## src/rtl/clk_reset_sequencer.sv

```systemverilog
`default_nettype none
// ============================================================================
// Module  : clk_reset_sequencer
// Brief   : Orders MMCM lock, IDELAYCTRL reset/ready and datapath reset
//           release, re-resetting the MMCM on timeout or lock loss.
// Revision: 1.0  initial release
// ============================================================================
module clk_reset_sequencer #(
  parameter int LOCK_STABLE_CYCLES  = 1024,
  parameter int IDELAY_RST_CYCLES   = 64,
  parameter int LOCK_TIMEOUT_CYCLES = 65536,
  parameter int RETRY_PULSE_CYCLES  = 16
) (
  input  logic       clk,
  input  logic       glbl_rst,
  input  logic       dcm_locked,
  input  logic       idelayctrl_rdy,
  output logic       mmcm_rst_req,
  output logic       idelayctrl_rst,
  output logic       gtx_rst,
  output logic       seq_done,
  output logic [7:0] lock_loss_cnt,
  output logic       timeout_err
);

  localparam int MAX_AB = (LOCK_STABLE_CYCLES > IDELAY_RST_CYCLES) ? LOCK_STABLE_CYCLES : IDELAY_RST_CYCLES;
  localparam int MAX_CD = (LOCK_TIMEOUT_CYCLES > RETRY_PULSE_CYCLES) ? LOCK_TIMEOUT_CYCLES : RETRY_PULSE_CYCLES;
  localparam int MAX_P  = (MAX_AB > MAX_CD) ? MAX_AB : MAX_CD;
  localparam int CW     = (MAX_P > 2) ? $clog2(MAX_P) : 1;

  // The WAIT_LOCK cycle that first sees lock already counts toward stability,
  // so STABLE itself only has to cover the remaining LOCK_STABLE_CYCLES-1.
  localparam logic [CW-1:0] C_STABLE_LAST  = CW'((LOCK_STABLE_CYCLES >= 2) ? LOCK_STABLE_CYCLES - 2 : 0);
  localparam logic [CW-1:0] C_IDELAY_LAST  = CW'(IDELAY_RST_CYCLES - 1);
  localparam logic [CW-1:0] C_TIMEOUT_LAST = CW'(LOCK_TIMEOUT_CYCLES - 1);
  localparam logic [CW-1:0] C_PULSE_LAST   = CW'(RETRY_PULSE_CYCLES - 1);

  typedef enum logic [2:0] {
    S_RST        = 3'd0,
    S_WAIT_LOCK  = 3'd1,
    S_STABLE     = 3'd2,
    S_IDELAY_RST = 3'd3,
    S_WAIT_RDY   = 3'd4,
    S_RUN        = 3'd5,
    S_RETRY      = 3'd6
  } state_t;

  state_t          state_q, state_d;
  logic [CW-1:0]   cnt_q, cnt_d;
  logic [1:0]      lock_sync_q, rdy_sync_q;
  logic [7:0]      lock_loss_q, lock_loss_d;
  logic            timeout_err_q, timeout_err_d;
  logic            locked_s, rdy_s;
  logic            timeout_hit, loss_hit;

  assign locked_s = lock_sync_q[1];
  assign rdy_s    = rdy_sync_q[1];

  always_ff @(posedge clk or posedge glbl_rst) begin
    if (glbl_rst) begin
      lock_sync_q <= 2'b00;
      rdy_sync_q  <= 2'b00;
    end else begin
      lock_sync_q <= {lock_sync_q[0], dcm_locked};
      rdy_sync_q  <= {rdy_sync_q[0], idelayctrl_rdy};
    end
  end

  always_comb begin
    state_d     = state_q;
    timeout_hit = 1'b0;
    loss_hit    = 1'b0;
    case (state_q)
      S_RST: state_d = S_WAIT_LOCK;
      S_WAIT_LOCK: begin
        // Lock wins over a coincident timeout.
        if (locked_s) begin
          state_d = S_STABLE;
        end else if (cnt_q == C_TIMEOUT_LAST) begin
          state_d     = S_RETRY;
          timeout_hit = 1'b1;
        end
      end
      S_STABLE: begin
        if (!locked_s)                    state_d = S_WAIT_LOCK;
        else if (cnt_q == C_STABLE_LAST)  state_d = S_IDELAY_RST;
      end
      S_IDELAY_RST: begin
        if (!locked_s)                    state_d = S_WAIT_LOCK;
        else if (cnt_q == C_IDELAY_LAST)  state_d = S_WAIT_RDY;
      end
      S_WAIT_RDY: begin
        if (!locked_s) begin
          state_d = S_WAIT_LOCK;
        end else if (rdy_s) begin
          state_d = S_RUN;
        end else if (cnt_q == C_TIMEOUT_LAST) begin
          state_d     = S_RETRY;
          timeout_hit = 1'b1;
        end
      end
      S_RUN: begin
        if (!locked_s) begin
          state_d  = S_RETRY;
          loss_hit = 1'b1;
        end
      end
      S_RETRY: begin
        if (cnt_q == C_PULSE_LAST) state_d = S_WAIT_LOCK;
      end
      default: state_d = S_RST;
    endcase
  end

  // Shared counter restarts on every state change; RUN has no deadline so it holds.
  always_comb begin
    cnt_d = cnt_q + CW'(1);
    if (state_d != state_q)    cnt_d = '0;
    else if (state_q == S_RUN) cnt_d = cnt_q;
  end

  always_comb begin
    lock_loss_d   = lock_loss_q;
    timeout_err_d = timeout_err_q | timeout_hit;
    if (loss_hit && (lock_loss_q != 8'hFF)) lock_loss_d = lock_loss_q + 8'd1;
  end

  always_ff @(posedge clk or posedge glbl_rst) begin
    if (glbl_rst) begin
      state_q       <= S_RST;
      cnt_q         <= '0;
      lock_loss_q   <= 8'd0;
      timeout_err_q <= 1'b0;
    end else begin
      state_q       <= state_d;
      cnt_q         <= cnt_d;
      lock_loss_q   <= lock_loss_d;
      timeout_err_q <= timeout_err_d;
    end
  end

  assign mmcm_rst_req   = (state_q == S_RETRY);
  assign idelayctrl_rst = (state_q != S_WAIT_RDY) && (state_q != S_RUN);
  assign gtx_rst        = (state_q != S_RUN);
  assign seq_done       = (state_q == S_RUN);
  assign lock_loss_cnt  = lock_loss_q;
  assign timeout_err    = timeout_err_q;

endmodule
`default_nettype wire
```

## config.mk

```make
export PLATFORM = ihp-sg13g2
export DESIGN_NAME = clk_reset_sequencer
export DESIGN_NICKNAME = d
export VERILOG_FILES = /design/src/rtl/clk_reset_sequencer.sv
export SDC_FILE = /design/constraint.sdc
export NUM_CORES = 1
export LEC_CHECK = 0
export BUFFER_PORTS_ARGS = -buffer_cell sg13g2_buf_2
export CORE_MARGIN = 24
export CORE_UTILIZATION = 30
export DETAILED_ROUTE_END_ITERATION = 10
export MAX_ROUTING_LAYER = Metal4
export SYNTH_ARGS = -nofsm -noshare
export SYNTH_HDL_FRONTEND = slang
export SYNTH_SLANG_ARGS = --single-unit
```

## constraint.sdc

```tcl
create_clock -name clk -period 3.6 [get_ports clk]
set_clock_uncertainty 0.1 [all_clocks]
set_input_delay 0.18 -clock clk [delete_from_list [all_inputs] [get_ports clk]]
set_output_delay 0.18 -clock clk [all_outputs]
set_load 0.005 [all_outputs]
```

==> results of run 1 <==
sequential cells by signal, indices dropped and copies added, names as in the netlist:
name and flops:
cnt_q 16, lock_loss_cnt 8, state_q 3, lock_sync_q 2
rdy_sync_q 2, timeout_err 1
synthesized netlist by cell type (all sizes together):
cell / instances
xor2: 13
nor4: 6
nand2b: 5
a22oi: 3
and4: 4
and3: 3
dfrbpq: 32
nand3: 13
xnor2: 7
inv: 8
buf: 7
a21oi: 5
nor2: 27
and2: 3
or2: 3
nor2b: 8
a21o: 5
nand3b: 1
a221oi: 2
nand2: 19
nand4: 16
nor3: 5
o21ai: 8
worst min path at each step:
stage,to,from,slack (ps),depth (start not counted)
6_report,lock_sync_q[1]$_DFF_PP0_,lock_sync_q[0]$_DFF_PP0_,100,0
5_1_grt,lock_sync_q[1]$_DFF_PP0_,lock_sync_q[0]$_DFF_PP0_,100,0
4_1_cts,lock_sync_q[1]$_DFF_PP0_,lock_sync_q[0]$_DFF_PP0_,100,0
3_5_place_dp,lock_sync_q[1]$_DFF_PP0_,lock_sync_q[0]$_DFF_PP0_,90,0
3_3_place_gp,rdy_sync_q[1]$_DFF_PP0_,rdy_sync_q[0]$_DFF_PP0_,80,0
2_1_floorplan,lock_sync_q[1]$_DFF_PP0_,lock_sync_q[0]$_DFF_PP0_,80,0
logic make-up (layout without fill, tap and decap cells):
kind of cell	Yosys count	count (layout)	synth area share
simple gates	113	113	0.320
flops	32	32	0.474
buf+inv	15	47	0.0445
xor+xnor	20	20	0.0879
compound gates	23	23	0.0736
metrics by stage:
stage | setup WS [ps] | util
after global placement | 1940 | 0.321
after global routing | 1790 | 0.337
final | 1920 | 0.337
after CTS | 1940 | 0.337
after detailed placement | 1960 | 0.321
after floorplan | 2300 | -
area by class of cell:
class                           count  area (um2)  area share
Inverter                            8        43.5      0.0121
Timing Repair Buffer               30         265      0.0737
Sequential cell                    32        1570       0.436
Clock buffer                        9         131      0.0363
Multi-Input combinational cell    156        1590       0.442
power groups by stage:
stage                     Combinational (W)  Clock (W)  Sequential, W
after floorplan                    0.000140          0       0.000526
after global placement             0.000138          0       0.000533
after detailed placement           0.000138          0       0.000533
after CTS                          0.000140   0.000175       0.000528
after global routing               0.000158   0.000190       0.000531
final                              0.000142   0.000169       0.000528
worst max-delay path: stages, from the launching register on:
cell	delay (ps)
dfrbpq_1	250
nand4_1	280
nor4_1	220
a21o_1	170
nand3_1	160
nand2_2	120
buf_1	190
nor2_1	70
timing repair:
| item | in CTS | in global routing |
|---|---|---|
| hold endpoints to repair | 2 | 0 |
| resized for setup | 0 | 0 |
| hold buffers | 2 | 0 |
cells in the final DEF, fill, tap and decap left out:
cell and instances:
a21o_1 5, a21oi_1 5, a221oi_1 2, a22oi_1 3, and2_1 3, and3_1 3, and4_1 3, and4_2 1
buf_1 12, buf_2 16, buf_4 9, dfrbpq_1 32, dlygate4sd3_1 2, inv_1 8, nand2_1 18, nand2_2 1
nand2b_1 5, nand3_1 13, nand3b_1 1, nand4_1 16, nor2_1 27, nor2b_1 7, nor2b_2 1, nor3_1 4
nor3_2 1, nor4_1 4, nor4_2 2, o21ai_1 8, or2_1 3, xnor2_1 7, xor2_1 13
layer usage:
layer   up-vias  track usage
Metal5        -            -
Metal4        0     0.000386
Metal3       42       0.0521
Metal2      682       0.0899
Metal1      797            -
==> impl_metrics.py, run 1 <==
metrics = {
    "run": {
        "cap_viol_max_count": 0,
    },
    "clocking": {
        "cts_setup_buffers": 0,
        "htree_levels": 3,
        "clock_sinks": 32,
        "ctsRootBufferMaster": "buf_4",
        "clk_path_buf_depth": 2,
        "cts_tree": "built",
        "clock_latency_ps": 220,
        "numCtsBuffers": 9,
        "path_clk_slew_ps": 40,
    },
    "routing": {
        "drt_iter0_drc": 129,
        "dr_wl_metal3_um": 2380,
        "drc": 0,
        "wl_per_cell_um": 23.6,
        "dr.pass1.iters": 4,
        "vias": 1521,
        "metal4WireLength_um": 191,
        "wl_metal2_um": 2970,
        "antenna_left": 0,
        "maxUsedRoutingLayer": "Metal4",
        "wl_um": 5540,
        "vias_per_cell": 6.47,
    },
    "critical_path": {
        "r2r_end": "cnt_q[10]$_DFFE_PP0P_",
        "critPathArrivalTime_ps": 1680,
        "setup.worst_path.start_class": "flip-flop",
        "r2r-start": "cnt_q[6]$_DFFE_PP0P_",
        "crit_type": "flip-flop to flip-flop",
        "crit_path_end_kind": "flip-flop",
        "rrSetupSlack_ps": 1920,
        "crit_path_start": "cnt_q[6]$_DFFE_PP0P_",
        "worstPathMaxFanout": 8,
        "rr_worst_depth": 7,
        "crit_required_ps": 3600,
        "cp-endpoint": "cnt_q[10]$_DFFE_PP0P_",
    },
    "finish": {
        "fillerInstances": 719,
        "area_delta_synth_final_pct": 8.84,
        "diodes": 0,
        "fin_cells": 235,
        "stdcell_area_um2": 3600,
        "fin_nets": 241,
        "drive_above_1_share": 0.132,
    },
    "pwr": {
        "comb_power_share": 0.169,
        "pwr_density_cell_nw_per_um2": 233,
        "p_seq_frac": 0.629,
        "power.internal_w": 0.000654,
        "p_clk_frac": 0.202,
        "switching_share": 0.220,
        "vdd_drop_max_mv": 1.61,
        "power.total_w": 0.000839,
        "p_sw_w": 0.000185,
        "power.leakage_nw": 452,
    },
    "logic_synthesis": {
        "ys_seq_area_frac": 0.474,
        "synth_cells": 203,
        "syn_avg_cell_area_um2": 16.3,
        "ys_seq_elements": 32,
        "synth_top_area_frac": 0.474,
        "synth_area_leaders": "dfrbpq_1 (47%), nor2_1 (5.9%), xor2_1 (5.7%)",
        "ys_types": 30,
        "yosys.area.top_type": "dfrbpq_1",
        "syn_nets": 207,
        "ys_warn_count": 1,
        "syn_area_um2": 3300,
    },
    "timing": {
        "finalSetupTns_ps": 0,
        "tightest_slew_ps": 254,
        "slew_headroom": 0.899,
        "drv_fanout": 0,
        "hold_violations": 0,
        "drv_slew": 0,
        "final.period_utilization": 0.467,
        "whs_ps": 96.4,
        "min_period_ps": 1680,
        "final-setup-viol-count": 0,
        "max_freq_mhz": 595,
        "grt_setup_unrepaired": "false",
    },
    "worst_hold_path": {
        "min_path_type": "flip-flop to flip-flop",
    },
    "grt": {
        "track_usage": 0.0479,
        "antenna_found_initial": 0,
        "grt_overflow": 0,
        "grt_pass1_wl_um": 9120,
        "grt_pass1_vias": 1529,
        "grt_max_degree": 9,
    },
    "floorplanning": {
        "core_area_um2": 10700,
        "die_x_um": 153,
        "nWellTaps": 0,
        "die_h_um": 153,
        "dieArea_um2": 23400,
        "ios": 17,
        "initial_core_util": 0.309,
        "rows": 27,
    },
    "place": {
        "io_buffers": 16,
        "place_hpwl_um": 4250,
        "gp_congestion": 0.591,
        "placedInstanceArea_um2": 3430,
        "numPlacedInstances": 224,
    },
    "run_status": {
        "status": "completed",
    },
}
(Power assumes the default switching activity.)
==> run 2, diff against run 1 <==
==> constraint.sdc (replaced) <==
create_clock -name clk -period 1.4 [get_ports clk]
set_clock_uncertainty 0.1 [all_clocks]
set_input_delay 0.07 -clock clk [delete_from_list [all_inputs] [get_ports clk]]
set_output_delay 0.07 -clock clk [all_outputs]
set_load 0.005 [all_outputs]
==> run 2 against run 1 <==
Setup slack lost 1800 ps. Design area up 9.8%. Via count increased by 9.9%. Sequential share of layout area is 3.4 points lower. Clock power grew to 2.5 times the previous value. Non-clock buffer count rose by 36. Critical path depth is the same. Wire length up 9.1%. Highest routed layer unchanged.
==> impl_metrics.py, run 2 (synthesized netlist as in run 1, its figures left out) <==
metrics = {
    "routing": {
        "vias": 1672,
        "wl_per_cell_um": 22.3,
        "wl_um": 6040,
        "vias_per_cell": 6.17,
        "drc": 0,
        "drt_iter0_drc": 81,
        "antenna_left": 0,
        "dr.pass1.iters": 4,
    },
    "critical_path": {
        "rrSetupSlack_ps": 80,
        "cp_slowest_cell": "and4_1",
        "crit_type": "flip-flop to flip-flop",
        "rr_worst_depth": 7,
        "critPathArrivalTime_ps": 1330,
        "crit_required_ps": 1410,
        "setup.worst_path.start_class": "flip-flop",
        "cp_num_buf_inv": 1,
        "path_cells": "nor4_2, and4_1, a21o_1, nand3_1, nand2_2, buf_4, nor2_1",
        "worstPathMaxFanout": 8,
        "crit_family": "simple AND/OR/NAND/NOR gates",
        "crit_path_end_kind": "flip-flop",
        "r2r-start": "cnt_q[11]$_DFFE_PP0P_",
        "worst_path_largest_cell_delay_ps": 240,
        "r2r_end": "cnt_q[12]$_DFFE_PP0P_",
    },
    "clocking": {
        "path_clk_slew_ps": 30,
        "clock_sinks": 32,
        "htree_levels": 3,
        "clk_path_buf_depth": 2,
        "cts_tree": "built",
        "clock_latency_ps": 220,
        "ctsRootBufferMaster": "buf_4",
        "numCtsBuffers": 9,
    },
    "grt": {
        "track_usage": 0.0497,
        "antenna_found_initial": 0,
        "grt_pass1_wl_um": 9550,
        "grt_overflow": 0,
        "grt_max_degree": 9,
        "grt_pass1_vias": 1601,
    },
    "place": {
        "io_buffers": 16,
        "place_hpwl_um": 4690,
        "gp_congestion": 0.578,
    },
    "floorplanning": {
        "dieArea_um2": 23400,
        "ios": 17,
        "die_h_um": 153,
        "initial_core_util": 0.309,
        "rows": 27,
        "die_x_um": 153,
        "nWellTaps": 0,
        "core_area_um2": 10700,
    },
    "finish": {
        "top_register": "cnt_q",
        "diodes": 0,
        "final_cell_mix": "buf_1 (38), nor2_1 (26), buf_2 (23)",
        "area_delta_synth_final_pct": 19.5,
        "drive_above_1_share": 0.207,
        "fin_nets": 277,
        "layout_commonest_cell": "buf_1",
        "finish.utilization": 0.370,
        "largest_reg_flops": 16,
        "fillerInstances": 709,
    },
    "pwr": {
        "power.leakage_nw": 432,
        "power.total_w": 0.00223,
        "vdd_drop_max_mv": 3.90,
        "pwr_density_cell_nw_per_um2": 565,
    },
    "timing": {
        "drv_fanout": 0,
        "max_freq_mhz": 757,
        "slew_headroom": 0.911,
        "min_period_ps": 1320,
        "final.period_utilization": 0.944,
        "final-setup-viol-count": 0,
        "tightest_slew_ps": 224,
        "grt_setup_unrepaired": "true",
        "hold_violations": 0,
        "drv_slew": 0,
    },
    "worst_hold_path": {
        "min_path_type": "input port to async pin",
    },
    "run_status": {
        "status": "completed",
    },
    "run": {
        "cap_viol_max_count": 0,
    },
}
[run 2: changes by cell type in the layout (fill, tap and decap cells not counted), sizes merged]
cell  change
buf      +36
[run 2: metrics by stage]
stage	TNS [ps]	setup WS, ps	std cells	area, um2	hold WS (ps)
2_1_floorplan	0	105	203	3300	2.23
3_3_place_gp	0	4.33	251	3670	62.2
3_5_place_dp	-13.3	-13.3	251	3670	62.6
4_1_cts	-16.7	-13.6	262	3840	53.4
5_1_grt	-44.1	-14.3	271	3950	44.5
6_report	0	78.3	271	3950	58.9
[run 2: layout make-up]
class	count	area, um2	share of cell area
sequential	32	1590	0.402
inverter	8	43.5	0.0110
timing repair buffer	66	570	0.144
clock buffer	9	131	0.0331
multi-input combinational	156	1620	0.410
[run 2: worst max path at each step]
stage,start,end,slack [ps],cells after the start
2_1_floorplan,cnt_q[10]$_DFFE_PP0P_,cnt_q[10]$_DFFE_PP0P_,100,7
3_3_place_gp,cnt_q[1]$_DFFE_PP0P_,state_q[0]$_DFF_PP0_,4,6
3_5_place_dp,cnt_q[1]$_DFFE_PP0P_,state_q[0]$_DFF_PP0_,-10,6
4_1_cts,cnt_q[1]$_DFFE_PP0P_,cnt_q[13]$_DFFE_PP0P_,-10,6
5_1_grt,cnt_q[3]$_DFFE_PP0P_,cnt_q[13]$_DFFE_PP0P_,-10,7
6_report,cnt_q[11]$_DFFE_PP0P_,cnt_q[12]$_DFFE_PP0P_,80,7
[run 2: worst reg2reg max path: cells and delay by family (launching register included)]
kind | cells | stage delay, ps
AO/OA/AOI/OAI | 1 | 120
AND/OR/NAND/NOR | 5 | 660
buffers and inverters | 1 | 120
flip-flops | 1 | 200
[run 2: report_power, final]
part | internal, W | switching, W
clock | 0.000234 | 0.000195
sequential | 0.00132 | 0.0000426
combinational | 0.000189 | 0.000253
total | 0.00174 | 0.000491
[run 2: routing by layer]
metal / vias to the layer above / part of all wire / wire length (um) / global-route usage
Metal4: 0 / 0.042 / 253 / 0.000579
Metal5: - / 0 / 0 / -
Metal2: 751 / 0.53 / 3180 / 0.0926
Metal3: 45 / 0.43 / 2600 / 0.0544
Metal1: 876 / - / - / -
[run 2: repair_timing]
action,CTS,global route
setup buffers,0,9
endpoints found under the hold margin,2,0
gates resized for setup,1,15
hold buffers,2,0
setup endpoints to repair,1,18
pin swaps,1,12
==> run 3, diff against run 2 <==
--- a/config.mk
+++ b/config.mk
@@ -5,7 +5,7 @@
 export SDC_FILE = /design/constraint.sdc
 export NUM_CORES = 1
 export LEC_CHECK = 0
-export BUFFER_PORTS_ARGS = -buffer_cell sg13g2_buf_2
+export BUFFER_PORTS_ARGS = -buffer_cell sg13g2_buf_4
 export CORE_MARGIN = 24
 export CORE_UTILIZATION = 30
 export DETAILED_ROUTE_END_ITERATION = 10
==> run 3 against run 2 <==
Design area increased by 2.1%. First-iteration DRC count increased by 37%. Critical path depth stayed put. Setup slack worse by 15 ps. Largest cell class unchanged. Via count down 1.3%. Final cell count decreased by 0.37%. Sequential share of layout area decreased by 0.90 points.
==> impl_metrics.py, run 3 (synthesized netlist as in run 1, its figures left out) <==
metrics = {
    "finish": {
        "drive_above_1_share": 0.174,
        "layout_commonest_cell": "buf_1",
        "diodes": 0,
        "register_area_um2": 1580,
        "finish.utilization": 0.377,
        "final_cell_mix": "buf_1 (41), nor2_1 (27), buf_4 (27)",
        "fin_nets": 276,
        "fillerInstances": 678,
        "top_register": "cnt_q",
        "largest_reg_flops": 16,
        "area_delta_synth_final_pct": 22.0,
        "multi_input_comb_area_um2": 1600,
    },
    "pwr": {
        "vdd_drop_max_mv": 6.57,
        "power.internal_w": 0.00176,
        "p_clk_frac": 0.195,
        "p_sw_w": 0.000515,
        "power.leakage_nw": 436,
        "p_seq_frac": 0.599,
        "switching_share": 0.226,
        "power.total_w": 0.00228,
        "comb_power_share": 0.207,
        "pwr_density_cell_nw_per_um2": 565,
    },
    "routing": {
        "dr_wl_metal3_um": 2730,
        "maxUsedRoutingLayer": "Metal4",
        "wl_metal2_um": 3070,
        "drt_iter0_drc": 111,
        "vias_per_cell": 6.11,
        "wl_um": 5930,
        "drc": 0,
        "dr.pass1.iters": 4,
        "antenna_left": 0,
        "vias": 1651,
        "metal4WireLength_um": 131,
        "wl_per_cell_um": 22.0,
    },
    "clocking": {
        "clock_sinks": 32,
        "path_clk_slew_ps": 40,
        "ctsRootBufferMaster": "buf_4",
        "clock_latency_ps": 220,
        "htree_levels": 3,
        "numCtsBuffers": 9,
        "clk_path_buf_depth": 2,
        "cts_tree": "built",
    },
    "critical_path": {
        "cp_num_buf_inv": 1,
        "cp_slowest_cell": "and4_1",
        "worstPathMaxFanout": 4,
        "crit_type": "flip-flop to flip-flop",
        "path_cells": "nor4_2, and4_1, a21o_1, nand3_1, buf_2, nand4_1, nand3_1",
        "rrSetupSlack_ps": 60,
        "crit_path_end_kind": "flip-flop",
        "worst_path_largest_cell_delay_ps": 230,
        "r2r-start": "cnt_q[12]$_DFFE_PP0P_",
        "setup.worst_path.start_class": "flip-flop",
        "critPathMostFrequentCell": "nand3_1",
        "crit_path_start": "cnt_q[12]$_DFFE_PP0P_",
        "crit_required_ps": 1400,
        "crit_family": "simple AND/OR/NAND/NOR gates",
        "critPathArrivalTime_ps": 1340,
    },
    "run_status": {
        "status": "completed",
    },
    "timing": {
        "grt_setup_unrepaired": "true",
        "slew_headroom": 0.907,
        "drv_slew": 0,
        "drv_fanout": 0,
        "final-setup-viol-count": 0,
        "hold_violations": 0,
        "min_period_ps": 1340,
        "final.period_utilization": 0.955,
        "tightest_slew_ps": 233,
        "max_freq_mhz": 748,
        "finalSetupTns_ps": 0,
    },
    "run": {
        "cap_viol_max_count": 0,
    },
    "grt": {
        "grt_pass1_vias": 1584,
        "grt_max_degree": 9,
        "track_usage": 0.0497,
        "antenna_found_initial": 0,
        "grt_overflow": 0,
        "grt_pass1_wl_um": 9400,
    },
    "floorplanning": {
        "initial_core_util": 0.309,
        "rows": 27,
        "die_h_um": 153,
        "die_x_um": 153,
        "dieArea_um2": 23400,
        "core_area_um2": 10700,
        "ios": 17,
        "nWellTaps": 0,
    },
    "place": {
        "place_hpwl_um": 4530,
        "io_buffers": 16,
        "gp_congestion": 0.596,
    },
    "worst_hold_path": {
        "min_path_type": "input port to async pin",
    },
}
## run 3: cell count changes in the layout (fill, tap and decap cells not counted), sizes merged
cell,previous run,this run
buf,73,72
## run 3: routing by layer
layer	GRT usage	vias up
Metal3	0.0571	31
Metal5	-	-
Metal1	-	875
Metal4	0	0
Metal2	0.0897	745
## run 3: worst paths after layout
| path | depth (start not counted) | to |
|---|---|---|
| max in group asynchronous | 3 | state_q[0]$_DFF_PP0_ |
| min reg2reg | 0 | rdy_sync_q[1]$_DFF_PP0_ |
| min | 2 | cnt_q[9]$_DFFE_PP0P_ |
| max reg2reg | 7 | cnt_q[5]$_DFFE_PP0P_ |
| min in group clk | 0 | rdy_sync_q[1]$_DFF_PP0_ |
| max | 7 | cnt_q[5]$_DFFE_PP0P_ |
## run 3: per-stage QoR
stage	std cells	hold slack (ps)	setup slack, ps	area (um2)
after floorplan	203	2.23	105	3300
final	270	97.1	63.4	4030
after CTS	261	99.5	25.3	3930
after global routing	270	106	-34.4	4030
after detailed placement	250	62.8	34.8	3770
after global placement	250	62.5	32.9	3770
## run 3: cell type report
class,instances,share of cell area
flip-flops and latches,32,0.393
multi-input cells,156,0.397
clock buffers,9,0.0324
inverters,8,0.0113
repair buffers,65,0.167
## run 3: what timing repair did
item / CTS / global route
setup buffers: 0 / 9
endpoints found under the hold margin: 2 / 0
setup endpoints to repair: 0 / 18
hold buffers: 2 / 0
resized for setup: 0 / 12
## run 3: power groups by stage
| stage | logic (W) | clock network [W] | registers (W) |
|---|---|---|---|
| after global placement | 0.000445 | 0 | 0.00136 |
| after global routing | 0.000512 | 0.000487 | 0.00137 |
| after CTS | 0.000450 | 0.000451 | 0.00135 |
| after detailed placement | 0.000441 | 0 | 0.00137 |
| final | 0.000471 | 0.000443 | 0.00136 |
| after floorplan | 0.000361 | 0 | 0.00135 |
